===== src/rtl/imm_gen_pipe_pkg.sv =====
// Shared RISC-V decode constants for the ID-stage immediate generator:
// major opcodes (instr[6:2]), immediate format codes and field positions.
package imm_gen_pipe_pkg;

    localparam int XLEN_DEF = 32;
    localparam int OPC_HI   = 6;
    localparam int OPC_LO   = 2;

    typedef enum logic [4:0] {
        OP_LOAD      = 5'b00000,
        OP_MISC_MEM  = 5'b00011,
        OP_OP_IMM    = 5'b00100,
        OP_AUIPC     = 5'b00101,
        OP_OP_IMM_32 = 5'b00110,
        OP_STORE     = 5'b01000,
        OP_OP        = 5'b01100,
        OP_LUI       = 5'b01101,
        OP_OP_32     = 5'b01110,
        OP_BRANCH    = 5'b11000,
        OP_JALR      = 5'b11001,
        OP_JAL       = 5'b11011,
        OP_SYSTEM    = 5'b11100
    } opcode_e;

    typedef enum logic [2:0] {
        IMM_FMT_R = 3'd0,
        IMM_FMT_I = 3'd1,
        IMM_FMT_S = 3'd2,
        IMM_FMT_B = 3'd3,
        IMM_FMT_U = 3'd4,
        IMM_FMT_J = 3'd5
    } imm_fmt_e;

endpackage


===== src/rtl/imm_gen_pipe_imm_decode.sv =====
// Combinational immediate decoder: raw instruction -> sign-extended
// immediate, format code and legality flag.
module imm_decode
    import imm_gen_pipe_pkg::*;
#(
    parameter int XLEN = XLEN_DEF
) (
    input  logic [31:0]     instr_i,
    output logic [XLEN-1:0] imm_o,
    output imm_fmt_e        fmt_o,
    output logic            illegal_o
);

    // Built as a signed 32-bit value so the final width cast sign-extends for RV64.
    logic signed [31:0] imm32;

    always_comb begin
        imm32     = '0;
        fmt_o     = IMM_FMT_R;
        illegal_o = 1'b0;
        if (instr_i[1:0] != 2'b11) begin
            illegal_o = 1'b1;
        end else begin
            case (opcode_e'(instr_i[OPC_HI:OPC_LO]))
                OP_LOAD, OP_MISC_MEM, OP_OP_IMM, OP_OP_IMM_32, OP_JALR, OP_SYSTEM: begin
                    fmt_o = IMM_FMT_I;
                    imm32 = 32'($signed(instr_i[31:20]));
                end
                OP_STORE: begin
                    fmt_o = IMM_FMT_S;
                    imm32 = 32'($signed({instr_i[31:25], instr_i[11:7]}));
                end
                OP_BRANCH: begin
                    fmt_o = IMM_FMT_B;
                    imm32 = 32'($signed({instr_i[31], instr_i[7], instr_i[30:25],
                                         instr_i[11:8], 1'b0}));
                end
                OP_LUI, OP_AUIPC: begin
                    fmt_o = IMM_FMT_U;
                    imm32 = {instr_i[31:12], 12'b0};
                end
                OP_JAL: begin
                    fmt_o = IMM_FMT_J;
                    imm32 = 32'($signed({instr_i[31], instr_i[19:12], instr_i[20],
                                         instr_i[30:21], 1'b0}));
                end
                OP_OP, OP_OP_32: fmt_o = IMM_FMT_R;
                default:         illegal_o = 1'b1;
            endcase
        end
    end

    assign imm_o = XLEN'(imm32);

endmodule


===== src/rtl/imm_gen_pipe.sv =====
// Registered, handshaked ID-stage immediate generator with optional
// 2-entry skid buffer (main entry drives outputs, skid catches one extra).
module imm_gen_pipe
    import imm_gen_pipe_pkg::*;
#(
    parameter int XLEN    = XLEN_DEF,
    parameter bit SKID_EN = 1'b1
) (
    input  logic            clk,
    input  logic            rst,
    input  logic            flush,
    input  logic            in_valid,
    output logic            in_ready,
    input  logic [31:0]     in_instr,
    input  logic [XLEN-1:0] in_pc,
    output logic            out_valid,
    input  logic            out_ready,
    output logic [XLEN-1:0] out_imm,
    output logic [2:0]      out_fmt,
    output logic [XLEN-1:0] out_target,
    output logic            out_illegal
);

    if (XLEN != 32 && XLEN != 64) begin : g_bad_xlen
        $error("imm_gen_pipe: XLEN must be 32 or 64");
    end

    typedef struct packed {
        logic [XLEN-1:0] imm;
        logic [XLEN-1:0] tgt;
        logic [2:0]      fmt;
        logic            ill;
    } entry_t;

    logic [XLEN-1:0] dec_imm;
    imm_fmt_e        dec_fmt;
    logic            dec_ill;
    entry_t          in_ent;

    imm_decode #(.XLEN(XLEN)) u_dec (
        .instr_i   (in_instr),
        .imm_o     (dec_imm),
        .fmt_o     (dec_fmt),
        .illegal_o (dec_ill)
    );

    assign in_ent = '{imm: dec_imm, tgt: in_pc + dec_imm, fmt: dec_fmt, ill: dec_ill};

    entry_t main_q, main_d, skid_q, skid_d;
    logic   main_vld_q, main_vld_d, skid_vld_q, skid_vld_d;
    logic   rdy_q, rdy_d;
    logic   acc, drain;

    assign in_ready = SKID_EN ? rdy_q : (!main_vld_q || out_ready);
    assign acc      = in_valid && in_ready;
    assign drain    = main_vld_q && out_ready;

    always_comb begin
        main_d     = main_q;
        main_vld_d = main_vld_q;
        skid_d     = skid_q;
        skid_vld_d = skid_vld_q;
        if (flush) begin
            main_vld_d = 1'b0;
            skid_vld_d = 1'b0;
        end else if (!main_vld_q || drain) begin
            // Main frees up: skid (older) takes priority, new input backfills.
            if (skid_vld_q) begin
                main_d     = skid_q;
                main_vld_d = 1'b1;
                skid_vld_d = acc;
                if (acc) skid_d = in_ent;
            end else begin
                main_vld_d = acc;
                if (acc) main_d = in_ent;
            end
        end else if (acc) begin
            skid_vld_d = 1'b1;
            skid_d     = in_ent;
        end
        rdy_d = !skid_vld_d;
    end

    always_ff @(posedge clk or posedge rst) begin
        if (rst) begin
            main_q     <= '0;
            skid_q     <= '0;
            main_vld_q <= 1'b0;
            skid_vld_q <= 1'b0;
            rdy_q      <= 1'b0;
        end else begin
            main_q     <= main_d;
            skid_q     <= skid_d;
            main_vld_q <= main_vld_d;
            skid_vld_q <= skid_vld_d;
            rdy_q      <= rdy_d;
        end
    end

    assign out_valid   = main_vld_q;
    assign out_imm     = main_q.imm;
    assign out_target  = main_q.tgt;
    assign out_fmt     = main_q.fmt;
    assign out_illegal = main_q.ill;

endmodule


===== config.mk =====
export PLATFORM = asap7
export DESIGN_NAME = imm_gen_pipe
export DESIGN_NICKNAME = d
export VERILOG_FILES = /design/src/rtl/imm_gen_pipe_pkg.sv /design/src/rtl/imm_gen_pipe_imm_decode.sv /design/src/rtl/imm_gen_pipe.sv
export SDC_FILE = /design/constraint.sdc
export NUM_CORES = 1
export LEC_CHECK = 0
export BUFFER_PORTS_ARGS = -buffer_cell BUFx3_ASAP7_75t_R
export CAP_MARGIN = 25
export CELL_PAD_IN_SITES_DETAIL_PLACEMENT = 0
export CELL_PAD_IN_SITES_GLOBAL_PLACEMENT = 1
export CORE_ASPECT_RATIO = 1.5
export CORE_MARGIN = 1
export CORE_UTILIZATION = 45
export CORNER = BC
export CTS_BUF_LIST = BUFx16f_ASAP7_75t_R
export DETAILED_ROUTE_END_ITERATION = 16
export PLACE_DENSITY_LB_ADDON = 0.2
export SYNTH_ARGS = -nofsm -noshare
export SYNTH_HDL_FRONTEND = slang
export SYNTH_SLANG_ARGS = --single-unit

===== constraint.sdc =====
# times in ps, capacitances in fF
create_clock -name clk -period 490 [get_ports clk]
set_input_delay 49 -clock clk [delete_from_list [all_inputs] [get_ports clk]]
set_output_delay 49 -clock clk [all_outputs]
set_load 2 [all_outputs]

===== asap7_excerpts/config.mk =====
# Some lines of asap7/config.mk
# A value set with ?= is a default, which the design's own settings replace.
export DONT_USE_CELLS          = *x1p*_ASAP7* *xp*_ASAP7*
export DONT_USE_CELLS          += SDF* ICG*
export IO_PLACER_H             ?= M4
export IO_PLACER_V             ?= M5
export PLACE_DENSITY ?= 0.60
export MIN_ROUTING_LAYER       ?= M2
export MIN_CLK_ROUTING_LAYER   ?= M4
export MAX_ROUTING_LAYER       ?= M7

===== asap7_excerpts/tech.lef =====
# Some lines of asap7/lef/asap7_tech_1x_201209.lef
LAYER M2
  TYPE ROUTING ;
  DIRECTION HORIZONTAL ;
  WIDTH 0.018 ;
  PITCH 0.045 0.036 ;
END M2
LAYER M3
  TYPE ROUTING ;
  DIRECTION VERTICAL ;
  PITCH 0.036 ;
  WIDTH 0.018 ;
END M3
LAYER M4
  TYPE ROUTING ;
  DIRECTION HORIZONTAL ;
  PITCH 0.048 ;
  WIDTH 0.024 ;
END M4
LAYER M5
  TYPE ROUTING ;
  DIRECTION VERTICAL ;
  PITCH 0.048 ;
  WIDTH 0.024 ;
END M5
LAYER M6
  TYPE ROUTING ;
  DIRECTION HORIZONTAL ;
  PITCH 0.064 ;
  WIDTH 0.032 ;
END M6
LAYER M7
  TYPE ROUTING ;
  DIRECTION VERTICAL ;
  PITCH 0.064 ;
  WIDTH 0.032 ;
  TYPE ROUTING ;
  DIRECTION VERTICAL ;
END M7
# Some lines of asap7/lef/asap7sc7p5t_28_R_1x_220121a.lef
SITE asap7sc7p5t
  CLASS CORE ;
  SIZE 0.054 BY 0.270 ;
END asap7sc7p5t

===== asap7_excerpts/setRC.tcl =====
# Some lines of asap7/setRC.tcl
# Resistance in kohm and capacitance in fF, per um of wire. Final timing uses extracted values instead.
set_layer_rc -layer M2 -resistance 4.62311E-02 -capacitance 1.84542E-01
set_layer_rc -layer M3 -resistance 3.63251E-02 -capacitance 1.53955E-01
set_layer_rc -layer M4 -resistance 2.03083E-02 -capacitance 1.89434E-01
set_layer_rc -layer M5 -resistance 1.93005E-02 -capacitance 1.71593E-01
set_layer_rc -layer M6 -resistance 1.18619E-02 -capacitance 1.76146E-01
set_layer_rc -layer M7 -resistance 1.25311E-02 -capacitance 1.47030E-01
set_wire_rc -signal -resistance 3.23151E-02 -capacitance 1.73323E-01
set_wire_rc -clock -resistance 5.13971E-02 -capacitance 1.44549E-01

===== asap7_excerpts/cells.lib =====
/* Excerpt of the cell library that the flow read, with its values unchanged. It holds, for a
   selection of cell families, the type with the most instances after synthesis of run 1. Some cells
   of the worst setup path after layout of run 1 are included. Some of that path's arcs have their
   delay table, in full. Units and nominal conditions, the same in each file, are given once.
   Everything else is left out. */
/* asap7/lib/NLDM/asap7sc7p5t_OA_RVT_FF_nldm_211120.lib.gz */
library (asap7sc7p5t_OA_RVT_FF_nldm_211120) {
  delay_model : table_lookup;
  capacitive_load_unit (1,ff);
  leakage_power_unit : "1pW";
  time_unit : "1ps";
  voltage_unit : "1V";
  input_threshold_pct_fall : 50;
  input_threshold_pct_rise : 50;
  nom_temperature : 0;
  nom_voltage : 0.77;
  output_threshold_pct_fall : 50;
  output_threshold_pct_rise : 50;
  slew_lower_threshold_pct_fall : 10;
  slew_lower_threshold_pct_rise : 10;
  slew_upper_threshold_pct_fall : 90;
  slew_upper_threshold_pct_rise : 90;
  operating_conditions (PVT_0P77V_0C) {
    process : 1;
    temperature : 0;
    voltage : 0.77;
  }
  lu_table_template (delay_template_7x7_x1) {
    variable_1 : input_net_transition;
    variable_2 : total_output_net_capacitance;
  }
  cell (OA211x2_ASAP7_75t_R) {
    area : 0.11664;
    leakage_power () {
      value : 109.87;
    }
    pin (Y) {
      direction : output;
      function : "(A1 * B * C) + (A2 * B * C)";
    }
    pin (A1) {
      direction : input;
      capacitance : 0.541166;
    }
    pin (A2) {
      direction : input;
      capacitance : 0.570419;
    }
    pin (B) {
      direction : input;
      capacitance : 0.437017;
    }
    pin (C) {
      direction : input;
      capacitance : 0.447261;
    }
  }
  cell (OA21x2_ASAP7_75t_R) {
    area : 0.10206;
    pin (Y) {
      direction : output;
      function : "(A1 * B) + (A2 * B)";
      timing () {
        related_pin : "A1";
        timing_sense : positive_unate;
        timing_type : combinational;
        cell_rise (delay_template_7x7_x1) {
          index_1 ("5, 10, 20, 40, 80, 160, 320");
          index_2 ("1.44, 2.88, 5.76, 11.52, 23.04, 46.08, 92.16");
          values ( \
            "15.7801, 18.3333, 22.7067, 30.6648, 46.0091, 76.4574, 137.218", \
            "17.2546, 19.8084, 24.1784, 32.1385, 47.4927, 77.9388, 138.706", \
            "20.0816, 22.6091, 26.9702, 34.9336, 50.287, 80.7305, 141.501", \
            "24.225, 26.8158, 31.2289, 39.2793, 54.6635, 85.1009, 145.87", \
            "29.7245, 32.3504, 36.7253, 44.8101, 60.2376, 90.7811, 151.581", \
            "36.7667, 39.6099, 44.1351, 52.1451, 67.4722, 97.9856, 158.933", \
            "45.6464, 48.9037, 53.8097, 61.9531, 77.3175, 107.738, 168.625" \
          );
        }
      }
    }
    pin (A1) {
      direction : input;
      capacitance : 0.618357;
    }
    pin (A2) {
      direction : input;
      capacitance : 0.64849;
    }
    pin (B) {
      direction : input;
      capacitance : 0.636321;
    }
  }
}
/* asap7/lib/NLDM/asap7sc7p5t_SIMPLE_RVT_FF_nldm_211120.lib.gz */
library (asap7sc7p5t_SIMPLE_RVT_FF_nldm_250407) {
  lu_table_template (delay_template_7x7) {
    variable_1 : input_net_transition;
    variable_2 : total_output_net_capacitance;
  }
  cell (NAND2x1_ASAP7_75t_R) {
    area : 0.08748;
    cell_leakage_power : 73.0228;
    leakage_power () {
      value : 73.0228;
    }
    pin (Y) {
      direction : output;
      function : "(!A) + (!B)";
    }
    pin (A) {
      direction : input;
      capacitance : 1.07898;
    }
    pin (B) {
      direction : input;
      capacitance : 1.08055;
    }
  }
  cell (OR4x1_ASAP7_75t_R) {
    area : 0.10206;
    pin (Y) {
      direction : output;
      function : "(A) + (B) + (C) + (D)";
      timing () {
        related_pin : "A";
        timing_sense : positive_unate;
        timing_type : combinational;
        cell_fall (delay_template_7x7) {
          index_1 ("5, 10, 20, 40, 80, 160, 320");
          index_2 ("0.72, 1.44, 2.88, 5.76, 11.52, 23.04, 46.08");
          values ( \
            "21.6998, 24.5747, 29.284, 37.2037, 51.3206, 78.2612, 131.569", \
            "22.7491, 25.6279, 30.3266, 38.2458, 52.3677, 79.3021, 132.608", \
            "25.4538, 28.3186, 33.0125, 40.9382, 55.0602, 81.9959, 135.314", \
            "30.3312, 33.297, 38.0753, 46.0905, 60.2347, 87.1943, 140.498", \
            "37.6556, 40.5978, 45.3613, 53.4889, 67.9403, 95.1434, 148.431", \
            "48.9856, 52.0806, 56.9736, 65.1252, 79.5009, 106.748, 160.398", \
            "67.2928, 70.6477, 75.931, 84.2752, 98.6505, 125.812, 179.486" \
          );
        }
      }
    }
    pin (A) {
      direction : input;
      capacitance : 0.65693;
    }
    pin (B) {
      direction : input;
      capacitance : 0.613645;
    }
    pin (C) {
      direction : input;
      capacitance : 0.612334;
    }
    pin (D) {
      direction : input;
      capacitance : 0.630443;
    }
  }
}
/* asap7/lib/NLDM/asap7sc7p5t_SEQ_RVT_FF_nldm_220123.lib */
library (asap7sc7p5t_SEQ_RVT_FF_nldm_220123) {
  cell (DFFASRHQNx1_ASAP7_75t_R) {
    area : 0.37908;
    leakage_power () {
      value : 190.671;
    }
    pin (QN) {
      direction : output;
      function : "IQN";
    }
    pin (CLK) {
      direction : input;
      capacitance : 0.503152;
    }
    pin (D) {
      direction : input;
      capacitance : 0.623429;
    }
    pin (RESETN) {
      direction : input;
      capacitance : 0.802909;
    }
    pin (SETN) {
      direction : input;
      capacitance : 1.16446;
    }
    ff (IQN,IQNN) {
      clear : "!SETN";
      clocked_on : "CLK";
      next_state : "!D";
      preset : "!RESETN";
    }
  }
}

The excerpt's cells in the synthesized netlist of run 1
{"cell": "DFFASRHQNx1", "count": 139, "total_area_um2": 52.692}
{"cell": "NAND2x1", "count": 100, "total_area_um2": 8.748}
{"cell": "OA211x2", "count": 95, "total_area_um2": 11.081}
{"cell": "OA21x2", "count": 62, "total_area_um2": 6.328}
{"cell": "OR4x1", "count": 16, "total_area_um2": 1.633}
{"cell": "other types (44)", "count": 788, "total_area_um2": 80.409}
{"cell": "total", "count": 1200, "total_area_um2": 160.890}

Cell delays on the worst setup path of the routed design of run 1
Extracted parasitics: loads include the wires, and delays are computed at the effective capacitance, not at the whole load.
{"block": "layout_path_start", "kind": "input port to flip-flop", "port_arrival_ps": 49.0}
{"cell": "BUFx3", "pins": "A->Y", "edges": "rise->rise", "wire_delay_in_ps": 0.0, "in_slew_ps": 0.1, "fanout": 31, "load_fF": 25.30, "arc_delay_ps": 25.3, "t_out_ps": 74.4}
{"cell": "NOR3x1", "pins": "B->Y", "edges": "rise->fall", "wire_delay_in_ps": 7.6, "in_slew_ps": 63.6, "fanout": 3, "load_fF": 2.22, "arc_delay_ps": 25.1, "t_out_ps": 107.0}
{"cell": "AND3x1", "pins": "C->Y", "edges": "fall->fall", "wire_delay_in_ps": 0.1, "in_slew_ps": 27.4, "fanout": 8, "load_fF": 7.68, "arc_delay_ps": 33.3, "t_out_ps": 140.4}
{"cell": "AND2x2", "pins": "B->Y", "edges": "fall->fall", "wire_delay_in_ps": 1.2, "in_slew_ps": 43.4, "fanout": 3, "load_fF": 3.36, "arc_delay_ps": 27.1, "t_out_ps": 168.7}
{"cell": "NOR3x1", "pins": "A->Y", "edges": "fall->rise", "wire_delay_in_ps": 0.2, "in_slew_ps": 13.0, "fanout": 3, "load_fF": 4.75, "arc_delay_ps": 19.4, "t_out_ps": 188.3}
{"cell": "FAx1", "pins": "B->CON", "edges": "rise->fall", "wire_delay_in_ps": 0.6, "in_slew_ps": 34.6, "fanout": 3, "load_fF": 2.48, "arc_delay_ps": 28.0, "t_out_ps": 216.9}
{"cell": "OR4x1", "pins": "A->Y", "edges": "fall->fall", "wire_delay_in_ps": 0.1, "in_slew_ps": 35.9, "fanout": 1, "load_fF": 0.62, "arc_delay_ps": 28.9, "t_out_ps": 245.9}
{"cell": "OA211x2", "pins": "B->Y", "edges": "fall->fall", "wire_delay_in_ps": 0.0, "in_slew_ps": 9.6, "fanout": 2, "load_fF": 1.41, "arc_delay_ps": 27.0, "t_out_ps": 272.9}
{"cell": "OA211x2", "pins": "A2->Y", "edges": "fall->fall", "wire_delay_in_ps": 0.1, "in_slew_ps": 11.0, "fanout": 4, "load_fF": 3.72, "arc_delay_ps": 27.7, "t_out_ps": 300.7}
{"cell": "OA211x2", "pins": "A1->Y", "edges": "fall->fall", "wire_delay_in_ps": 0.6, "in_slew_ps": 17.6, "fanout": 3, "load_fF": 3.23, "arc_delay_ps": 28.0, "t_out_ps": 329.3}
{"cell": "OR2x2", "pins": "B->Y", "edges": "fall->fall", "wire_delay_in_ps": 0.8, "in_slew_ps": 16.5, "fanout": 3, "load_fF": 2.35, "arc_delay_ps": 21.2, "t_out_ps": 351.3}
{"cell": "AO221x2", "pins": "B2->Y", "edges": "fall->fall", "wire_delay_in_ps": 0.2, "in_slew_ps": 10.5, "fanout": 3, "load_fF": 3.12, "arc_delay_ps": 28.8, "t_out_ps": 380.3}
{"cell": "XOR2x2", "pins": "A->Y", "edges": "fall->rise", "wire_delay_in_ps": 0.2, "in_slew_ps": 15.0, "fanout": 1, "load_fF": 0.66, "arc_delay_ps": 24.8, "t_out_ps": 405.3}
{"cell": "OA21x2", "pins": "A1->Y", "edges": "rise->rise", "wire_delay_in_ps": 0.0, "in_slew_ps": 6.8, "fanout": 1, "load_fF": 0.69, "arc_delay_ps": 15.0, "t_out_ps": 420.3}
{"block": "layout_capture", "arrival_time_ps": 420.4, "required_time_ps": 519.4, "setup_slack_ps": 99.0}

==> results.toml, run 1 <==
[layout]
ff_latch_area_um2 = 52.69
nFillCells = 1942
num-nets-final = 1489
multi_input_area_um2 = 97.16
drive_gt1_frac = 0.3809
fin_cells = 1601
area_delta_synth_final_pct = 14.98
antenna_cells = 0
utilization = 0.5238

[worst_setup_path]
critPathArrivalTime_ps = 420
worstPathRequired_ps = 519
worstSetupEndpointType = "register"
r2r-end = "out_fmt[1]"
critPathMaxFanout = 31
start_kind = "input port"
regToRegSetupSlack_ps = 181
rr_startpoint = "in_ready"
reg2regPathDepth = 7
path_class = "in2reg"

[power_and_ir_drop]
p_per_area_mw_per_mm2 = 8678
p_int_mw = 1.080
p_seq_frac = 0.355
vdd_drop_max_uv = 3788
power.switching_mw = 0.5247
leakage_nw = 108.8
p_clk_frac = 0.344
total_power_mw = 1.605
sw_frac_of_total = 0.3269
pwr-share-comb = 0.301

[synthesis]
synth_xor_area_frac = 0.05039
syn_area_um2 = 160.9
ys.warnings.count = 1
synth-seq-area-share = 0.3275
syn_avg_cell_area_um2 = 0.1341
synth_comb_area_leader = "compound AO/OA/AOI/OAI gates"
synth-simple-area-share = 0.2282
synthAdderAreaFrac = 0.02166
synth_async_sr_flop_share = 1.000
synth_compound_area_frac = 0.3027
ys.flop_type = "DFFASRHQNx1"
ys_ff_latch = 139
synthCells = 1200
synth_cell_types = 49

[sta]
tightest_slew_ps = 219.3
rsz0062_at_grt = "false"
relSlewSlack = 0.3148
fin_crit_ps = 391.0
finalMaxSlewViolations = 0
skew_ps = 6.358
fin_crit_sh = 0.7980
setup_viol = 0
hold_viol_final = 0
fmax_mhz = 2557
setup_tns_ps = 0

[clock_tree]
clk_pin_slew_ps = 9
cts_hold_buf = 0
cts_made_buffers = 17
post-cts-setup-buffers = 0
cts_tree = "done"
clk_path_buf_depth = 2
cts.htree.levels = 4
root_buffer = "BUFx16f"
post_cts_resized = 0
cts_sinks = 139
clock_latency_ps = 53

[detailed_routing]
via_count = 12390
finalWirelength_um = 4017
wire_per_inst_um = 2.509
vias_per_cell = 7.741
antenna_left = 0
drc = 0
dr.pass1.iters = 5
dr.first_iter.drc_count = 293

[die]
dieArea_um2 = 438.7
initial_core_util = 0.4555
rows = 85
core-area_um2 = 353.2
die_x_um = 17.44
dieHeight_um = 25.16
ios = 139

[hold_path]
hold_path_startpoint = "flush"
min_to = "out_valid"
hp-class = "in2reg"
min_path_cells = 2

[placed_design]
dp_hpwl_um = 3068
io_buffer_count = 138
place.gp.congestion = 0.5925
dp_cells = 1570

[grt]
grt_pass1_vias = 10980
grt-ovfl-total = 0
grt_usage = 0.1095
grt_pass1_wl_um = 6069
grt_max_degree = 93

[status]
status = "finished clean"

[job]
maxCapViolations = 0
## power by group through the flow
stage          Sequential, mW  Clock (mW)  Combinational, mW
6_report                0.570       0.552              0.484
5_1_grt                 0.575       0.575              0.506
4_1_cts                 0.570       0.560              0.485
3_5_place_dp            0.577           0              0.484
3_3_place_gp            0.575           0              0.482
2_1_floorplan           0.573           0              0.367
## synthesized netlist by cell type (all sizes together) (9+ instances only)
cell       number  share of area
DFFASRHQN     139           0.33
NAND2         100          0.054
OA211          95          0.069
INV            94          0.026
AO21           90          0.049
BUF            85          0.043
AND2           73          0.042
OA21           62          0.039
AND3           56          0.031
AOI21          56          0.041
NOR2           49          0.027
OR3            31          0.017
XOR2           29          0.029
MAJ            25          0.020
AND4           24          0.015
OAI21          24          0.017
OR2            24          0.013
AO221          22          0.020
XNOR2          21          0.021
OR4            16          0.010
OA31           14          0.019
AO32           13         0.0094
AND5            9         0.0065
## cell usage in the layout (no fill, tap or decap), types with 49 or more instances in the layout
master / count
DFFASRHQNx1: 139
NOR2x1: 49
AO21x1: 89
OA211x2: 95
INVx1: 89
OA21x2: 62
AND3x1: 53
AND2x2: 68
TIEHIx1: 139
NAND2x1: 100
BUFx3: 144
AOI21x1: 56
## through the flow
| step | hold slack [ps] | setup WS [ps] | area [µm²] |
|---|---|---|---|
| 2_1_floorplan | 36.87 | 87.50 | 166.9 |
| 3_3_place_gp | 38.51 | 66.51 | 178.1 |
| 3_5_place_dp | 38.72 | 59.56 | 178.1 |
| 4_1_cts | 7.035 | 106.5 | 185.0 |
| 5_1_grt | 8.349 | 92.47 | 185.0 |
| 6_report | 11.94 | 98.98 | 185.0 |
## final cells by class
cell class,instances,share of cell area
Sequential cell,139,0.2848
Inverter,94,0.02278
Clock inverter,14,0.007566
Tie cell,139,0.03287
Tap cell,170,0.02680
Clock buffer,17,0.02948
Timing Repair Buffer,147,0.07046
Multi-Input combinational cell,881,0.5252
## logic make-up after synthesis
kind of cell,Yosys count
AO/OA/AOI/OAI,410
AND/OR/NAND/NOR,395
XOR/XNOR,50
flip-flops,139
other,1
adder cells (fa/ha/maj),26
buffers and inverters,179
## registers in the layout (all words and copies together), names as in the netlist
register,flops
in_ready,1
out_fmt,3
out_illegal,1
out_imm,32
out_target,32
out_valid,1
skid_q,68
skid_vld_q,1
## worst max-delay path: stages
cell	delay, ps
BUFx3	25
NOR3x1	25
AND3x1	33
AND2x2	27
NOR3x1	19
FAx1	28
OR4x1	29
OA211x2	27
OA211x2	28
OA211x2	28
OR2x2	21
AO221x2	29
XOR2x2	25
OA21x2	15
## routing by layer
metal,wire [µm],share of wire,track usage,vias up
M1,-,-,-,4582
M2,1524,0.38,0.2475,7051
M3,2063,0.51,0.2282,674
M4,317,0.079,0.02931,87
M5,111,0.028,0.02790,0
M6,0,0,0,0
M7,0,0,0,-
## worst max path at each step
stage	startpoint	end	slack (ps)
2_1_floorplan	in_instr[4]	out_target[28]	88
6_report	in_instr[2]	skid_q[22]	99
5_1_grt	in_instr[2]	skid_q[22]	92
3_3_place_gp	in_instr[0]	skid_q[22]	67
4_1_cts	in_instr[2]	skid_q[22]	106
3_5_place_dp	in_instr[2]	skid_q[22]	60
(Power assumes the default switching activity.)
==> run 2, diff against run 1 <==
clock period = 370 ps   (was 490 ps; I/O delays follow)
==> results.toml, run 2 (same netlist as run 1, synthesis figures left out) <==
[layout]
drive_gt1_frac = 0.4202
antenna_cells = 0
utilization = 0.5483
num-nets-final = 1585
nFillCells = 2014
largest_register_ffs = 68
largest-register = "skid_q"
area_delta_synth_final_pct = 20.37
fin_cells = 1698
final_cell_mix = "BUFx3 (234), DFFASRHQNx1 (139), TIEHIx1 (139)"
layout_commonest_cell = "BUFx3"

[worst_setup_path]
cpPeakStageDelay_ps = 29
path_buf_inv = 2
cpLargestDelayFamily = "compound AO/OA/AOI/OAI gates"
worst_path_most_repeated_cell = "OA211x2"
regToRegSetupSlack_ps = 103
startpoint = "in_instr[2]"
crit_chain = "BUFx3 -> AND2x4 -> AND2x4 -> OA21x2 -> AO221x1 -> INVx1 -> FAx1 -> OR4x1 -> OA211x2 -> OA211x2 -> OA211x2 -> OR2x2 -> AO221x2 -> XOR2x2 -> OA21x2"
cpMaxStageDelayCell = "AO221x2"
worstSetupEndpointType = "register"
reg2regPathDepth = 6
critPathMaxFanout = 7
crit_end = "skid_q[22]"
cp.depth = 15
worstPathRequired_ps = 400
r2r-end = "out_target[5]"
rr_startpoint = "skid_vld_q"
critPathArrivalTime_ps = 361
path_class = "in2reg"
start_kind = "input port"

[grt]
grt_usage = 0.1106
grt_max_degree = 78
grt-ovfl-total = 0
grt_pass1_wl_um = 6150
grt_pass1_vias = 11360

[detailed_routing]
drc = 0
wire_per_inst_um = 2.385
wl_m4_um = 324
antenna_left = 0
via_count = 12650
dr.pass1.iters = 4
dr.first_iter.drc_count = 291
wl_m2_um = 1514
route.m3.wl_um = 2087
finalWirelength_um = 4049
vias_per_cell = 7.451

[sta]
rsz0062_at_grt = "false"
fmax_mhz = 3021
fin_crit_sh = 0.8946
relSlewSlack = 0.4201
skew_ps = 6.714
setup_viol = 0
finalMaxSlewViolations = 0
tightest_slew_ps = 185.6
hold_viol_final = 0
fin_crit_ps = 331.0

[hold_path]
hold_path_startpoint = "out_ready"
min_path_cells = 3
hp-class = "in2reg"

[placed_design]
dp_hpwl_um = 3214
io_buffer_count = 138
dp_cells = 1664
place.gp.congestion = 0.5873

[power_and_ir_drop]
leakage_nw = 117.1
p_per_area_mw_per_mm2 = 11100
vdd_drop_max_uv = 5495

[clock_tree]
clock_latency_ps = 50
root_buffer = "BUFx16f"
clk_pin_slew_ps = 10
cts.htree.levels = 4
cts_sinks = 139
cts_made_buffers = 17
clk_path_buf_depth = 2
cts_tree = "done"
post-cts-setup-buffers = 0

[die]
ios = 139
die_x_um = 17.44
dieHeight_um = 25.16
initial_core_util = 0.4555
core-area_um2 = 353.2
dieArea_um2 = 438.7
rows = 85

[status]
status = "finished clean"

[job]
maxCapViolations = 0
## run 2: area by class of cell
class / count / area, µm² / area share
clock buffers: 17 / 5.453 / 0.02816
clock inverters: 15 / 1.458 / 0.007528
inverters: 94 / 4.214 / 0.02176
multi-input cells: 881 / 97.18 / 0.5018
flip-flops and latches: 139 / 52.69 / 0.2721
well taps: 170 / 4.957 / 0.02560
tie cells: 139 / 6.080 / 0.03139
repair buffers: 243 / 21.64 / 0.1117
## run 2: worst min path at each step
stage	end	slack, ps
floorplan	out_target[14]	37
global placement	out_target[14]	38
detailed placement	out_target[14]	38
CTS	skid_q[54]	4
global route	out_valid	8
finish	out_valid	9
## run 2: repair_timing
action,4_1_cts,5_1_grt
hold buffers,2,0
resized for setup,0,0
setup endpoints to repair,0,0
endpoints found under the hold margin,22,0
## run 2: worst reg2reg max path, stage delays in order (launching register included)
cell and delay, ps:
DFFASRHQNx1 47, BUFx6f 31, INVx2 74, BUFx3 48
NAND2x1 17, OA211x2 21, AO21x1 12
## run 2: through the flow
stage          worst slack (ps)  power [mW]  TNS [ps]  cell area [µm²]  hold WS, ps
3_5_place_dp             -4.859       1.430    -6.760            186.6        38.30
3_3_place_gp             -2.154       1.424    -2.154            186.6        37.95
2_1_floorplan            -4.955       1.246    -8.699            167.2        36.87
4_1_cts                   44.56       2.161         0            193.7        3.539
5_1_grt                   31.07       2.215         0            193.7        7.680
6_report                  39.01       2.150         0            193.7        8.995
## run 2: power breakdown
| part | switching (mW) | internal [mW] |
|---|---|---|
| Combinational | 0.321 | 0.345 |
| Sequential | 0.0918 | 0.663 |
| Clock | 0.287 | 0.442 |
| Total | 0.700 | 1.45 |
## run 2: layer usage
layer / part of all wire / track usage / vias to the layer above
M7: 0 / 0 / -
M6: 0 / 0 / 0
M5: 0.030 / 0.02934 / 0
M4: 0.080 / 0.02976 / 79
M3: 0.52 / 0.2304 / 650
M2: 0.37 / 0.2485 / 7155
M1: - / - / 4768
==> run 3, diff against run 2 <==
CORE_UTILIZATION = 25   (was 45)
==> results.toml, run 3 (same netlist as run 1, synthesis figures left out) <==
[worst_setup_path]
rr_startpoint = "out_valid"
r2r-end = "skid_q[11]"
path_class = "in2reg"
cpPeakStageDelay_ps = 29
path_buf_inv = 2
critPathArrivalTime_ps = 364
crit_chain = "BUFx3 -> AND2x4 -> AND2x4 -> OA21x2 -> AO221x1 -> INVx1 -> FAx1 -> OR4x1 -> OA211x2 -> OA211x2 -> OA211x2 -> OR2x2 -> AO221x2 -> XOR2x2 -> OA21x2"
start_kind = "input port"
worst_path_most_repeated_cell = "OA211x2"
critPathMaxFanout = 10
cpMaxStageDelayCell = "AO221x2"
cpLargestDelayFamily = "compound AO/OA/AOI/OAI gates"
startpoint = "in_instr[2]"
worstSetupEndpointType = "register"
reg2regPathDepth = 6
worstPathRequired_ps = 403
regToRegSetupSlack_ps = 116

[hold_path]
hp-class = "in2reg"
hold_path_startpoint = "out_ready"
min_to = "out_valid"
min_path_cells = 3

[job]
maxCapViolations = 0

[sta]
setup_viol = 0
hold_viol_final = 0
fmax_mhz = 3026
relSlewSlack = 0.4058
skew_ps = 5.635
tightest_slew_ps = 190.2
fin_crit_sh = 0.8932
fin_crit_ps = 330.5
setup_tns_ps = 0
rsz0062_at_grt = "false"
hold_ws_ps = 7.965
finalMaxSlewViolations = 0

[clock_tree]
cts_sinks = 139
clk_path_buf_depth = 2
clock_latency_ps = 50
cts_tree = "done"
cts_made_buffers = 17
clk_pin_slew_ps = 9
post_cts_resized = 0
cts.htree.levels = 4
root_buffer = "BUFx16f"

[grt]
grt_use_m3 = 0.1610
grt-ovfl-total = 0
m4_usage = 0.01968
grt_pass1_vias = 11440
grt_pass1_wl_um = 7102
use_m2 = 0.1745
grt_max_degree = 70
grt_usage = 0.07763
grt-busiest-layer = "M2"

[status]
status = "finished clean"

[detailed_routing]
drc = 0
wire_per_inst_um = 2.771
dr.pass1.iters = 4
dr.first_iter.drc_count = 317
finalWirelength_um = 4883
via_count = 12810
antenna_left = 0
vias_per_cell = 7.268

[layout]
antenna_cells = 0
num-nets-final = 1593
drive_gt1_frac = 0.4224
ff_latch_area_um2 = 52.69
layout_commonest_cell = "BUFx3"
nFillCells = 3088
area_delta_synth_final_pct = 21.96
largest-register = "skid_q"
multi_input_area_um2 = 97.18
final_cell_mix = "BUFx3 (234), DFFASRHQNx1 (139), TIEHIx1 (139)"
largest_register_ffs = 68

[placed_design]
io_buffer_count = 138
place.gp.congestion = 0.5829
dp_hpwl_um = 3874

[power_and_ir_drop]
vdd_drop_max_uv = 5303
leakage_nw = 118.4
total_power_mw = 2.150
p_per_area_mw_per_mm2 = 10960

[die]
initial_core_util = 0.2527
dieHeight_um = 33.07
core-area_um2 = 636.6
ios = 139
rows = 114
die_x_um = 22.71
dieArea_um2 = 751.1
## run 3: report_power, final
group	total, mW	switching [mW]	internal, mW
clock	0.717	0.280	0.437
combinational	0.678	0.329	0.349
sequential	0.755	0.0919	0.663
total	2.15	0.701	1.45
## run 3: layer usage
metal / vias to the layer above / routed length, µm
M7: - / 0
M6: 0 / 0
M5: 0 / 150
M4: 99 / 269
M3: 505 / 2483
M2: 7418 / 1979
M1: 4785 / -
## run 3: worst max path at each step
stage | endpoint | cells after the start
finish | skid_q[22] | 15
global placement | skid_q[22] | 15
detailed placement | skid_q[22] | 15
CTS | skid_q[22] | 15
floorplan | out_target[28] | 16
global route | out_target[28] | 15
## run 3: final cells by class
class                           instances  area share
Clock buffer                           17     0.02779
Timing Repair Buffer                  251      0.1171
Tie cell                              139     0.03099
Sequential cell                       139      0.2685
Clock inverter                         13    0.004978
Inverter                               94     0.02147
Tap cell                              228     0.03388
Multi-Input combinational cell        881      0.4952
## run 3: through the flow
stage	worst slack (ps)	util	instance area, µm²	instances
2_1_floorplan	-4.955	-	167.2	1338
3_3_place_gp	-3.747	0.2974	189.3	1729
3_5_place_dp	-6.553	0.2979	189.6	1730
4_1_cts	42.46	0.3082	196.2	1762
5_1_grt	35.68	0.3082	196.2	1762
6_report	39.53	0.3082	196.2	1762
## run 3: what timing repair did
item,4_1_cts,5_1_grt
setup buffers,0,0
hold endpoints to repair,15,0
hold buffers,2,0
## run 3: worst reg2reg max path, stage by stage (launching register included)
cell and delay (ps):
DFFASRHQNx1 47, OR2x2 24, AND2x2 20, OR3x2 56
BUFx6f 39, NAND2x1 34, OA21x2 17
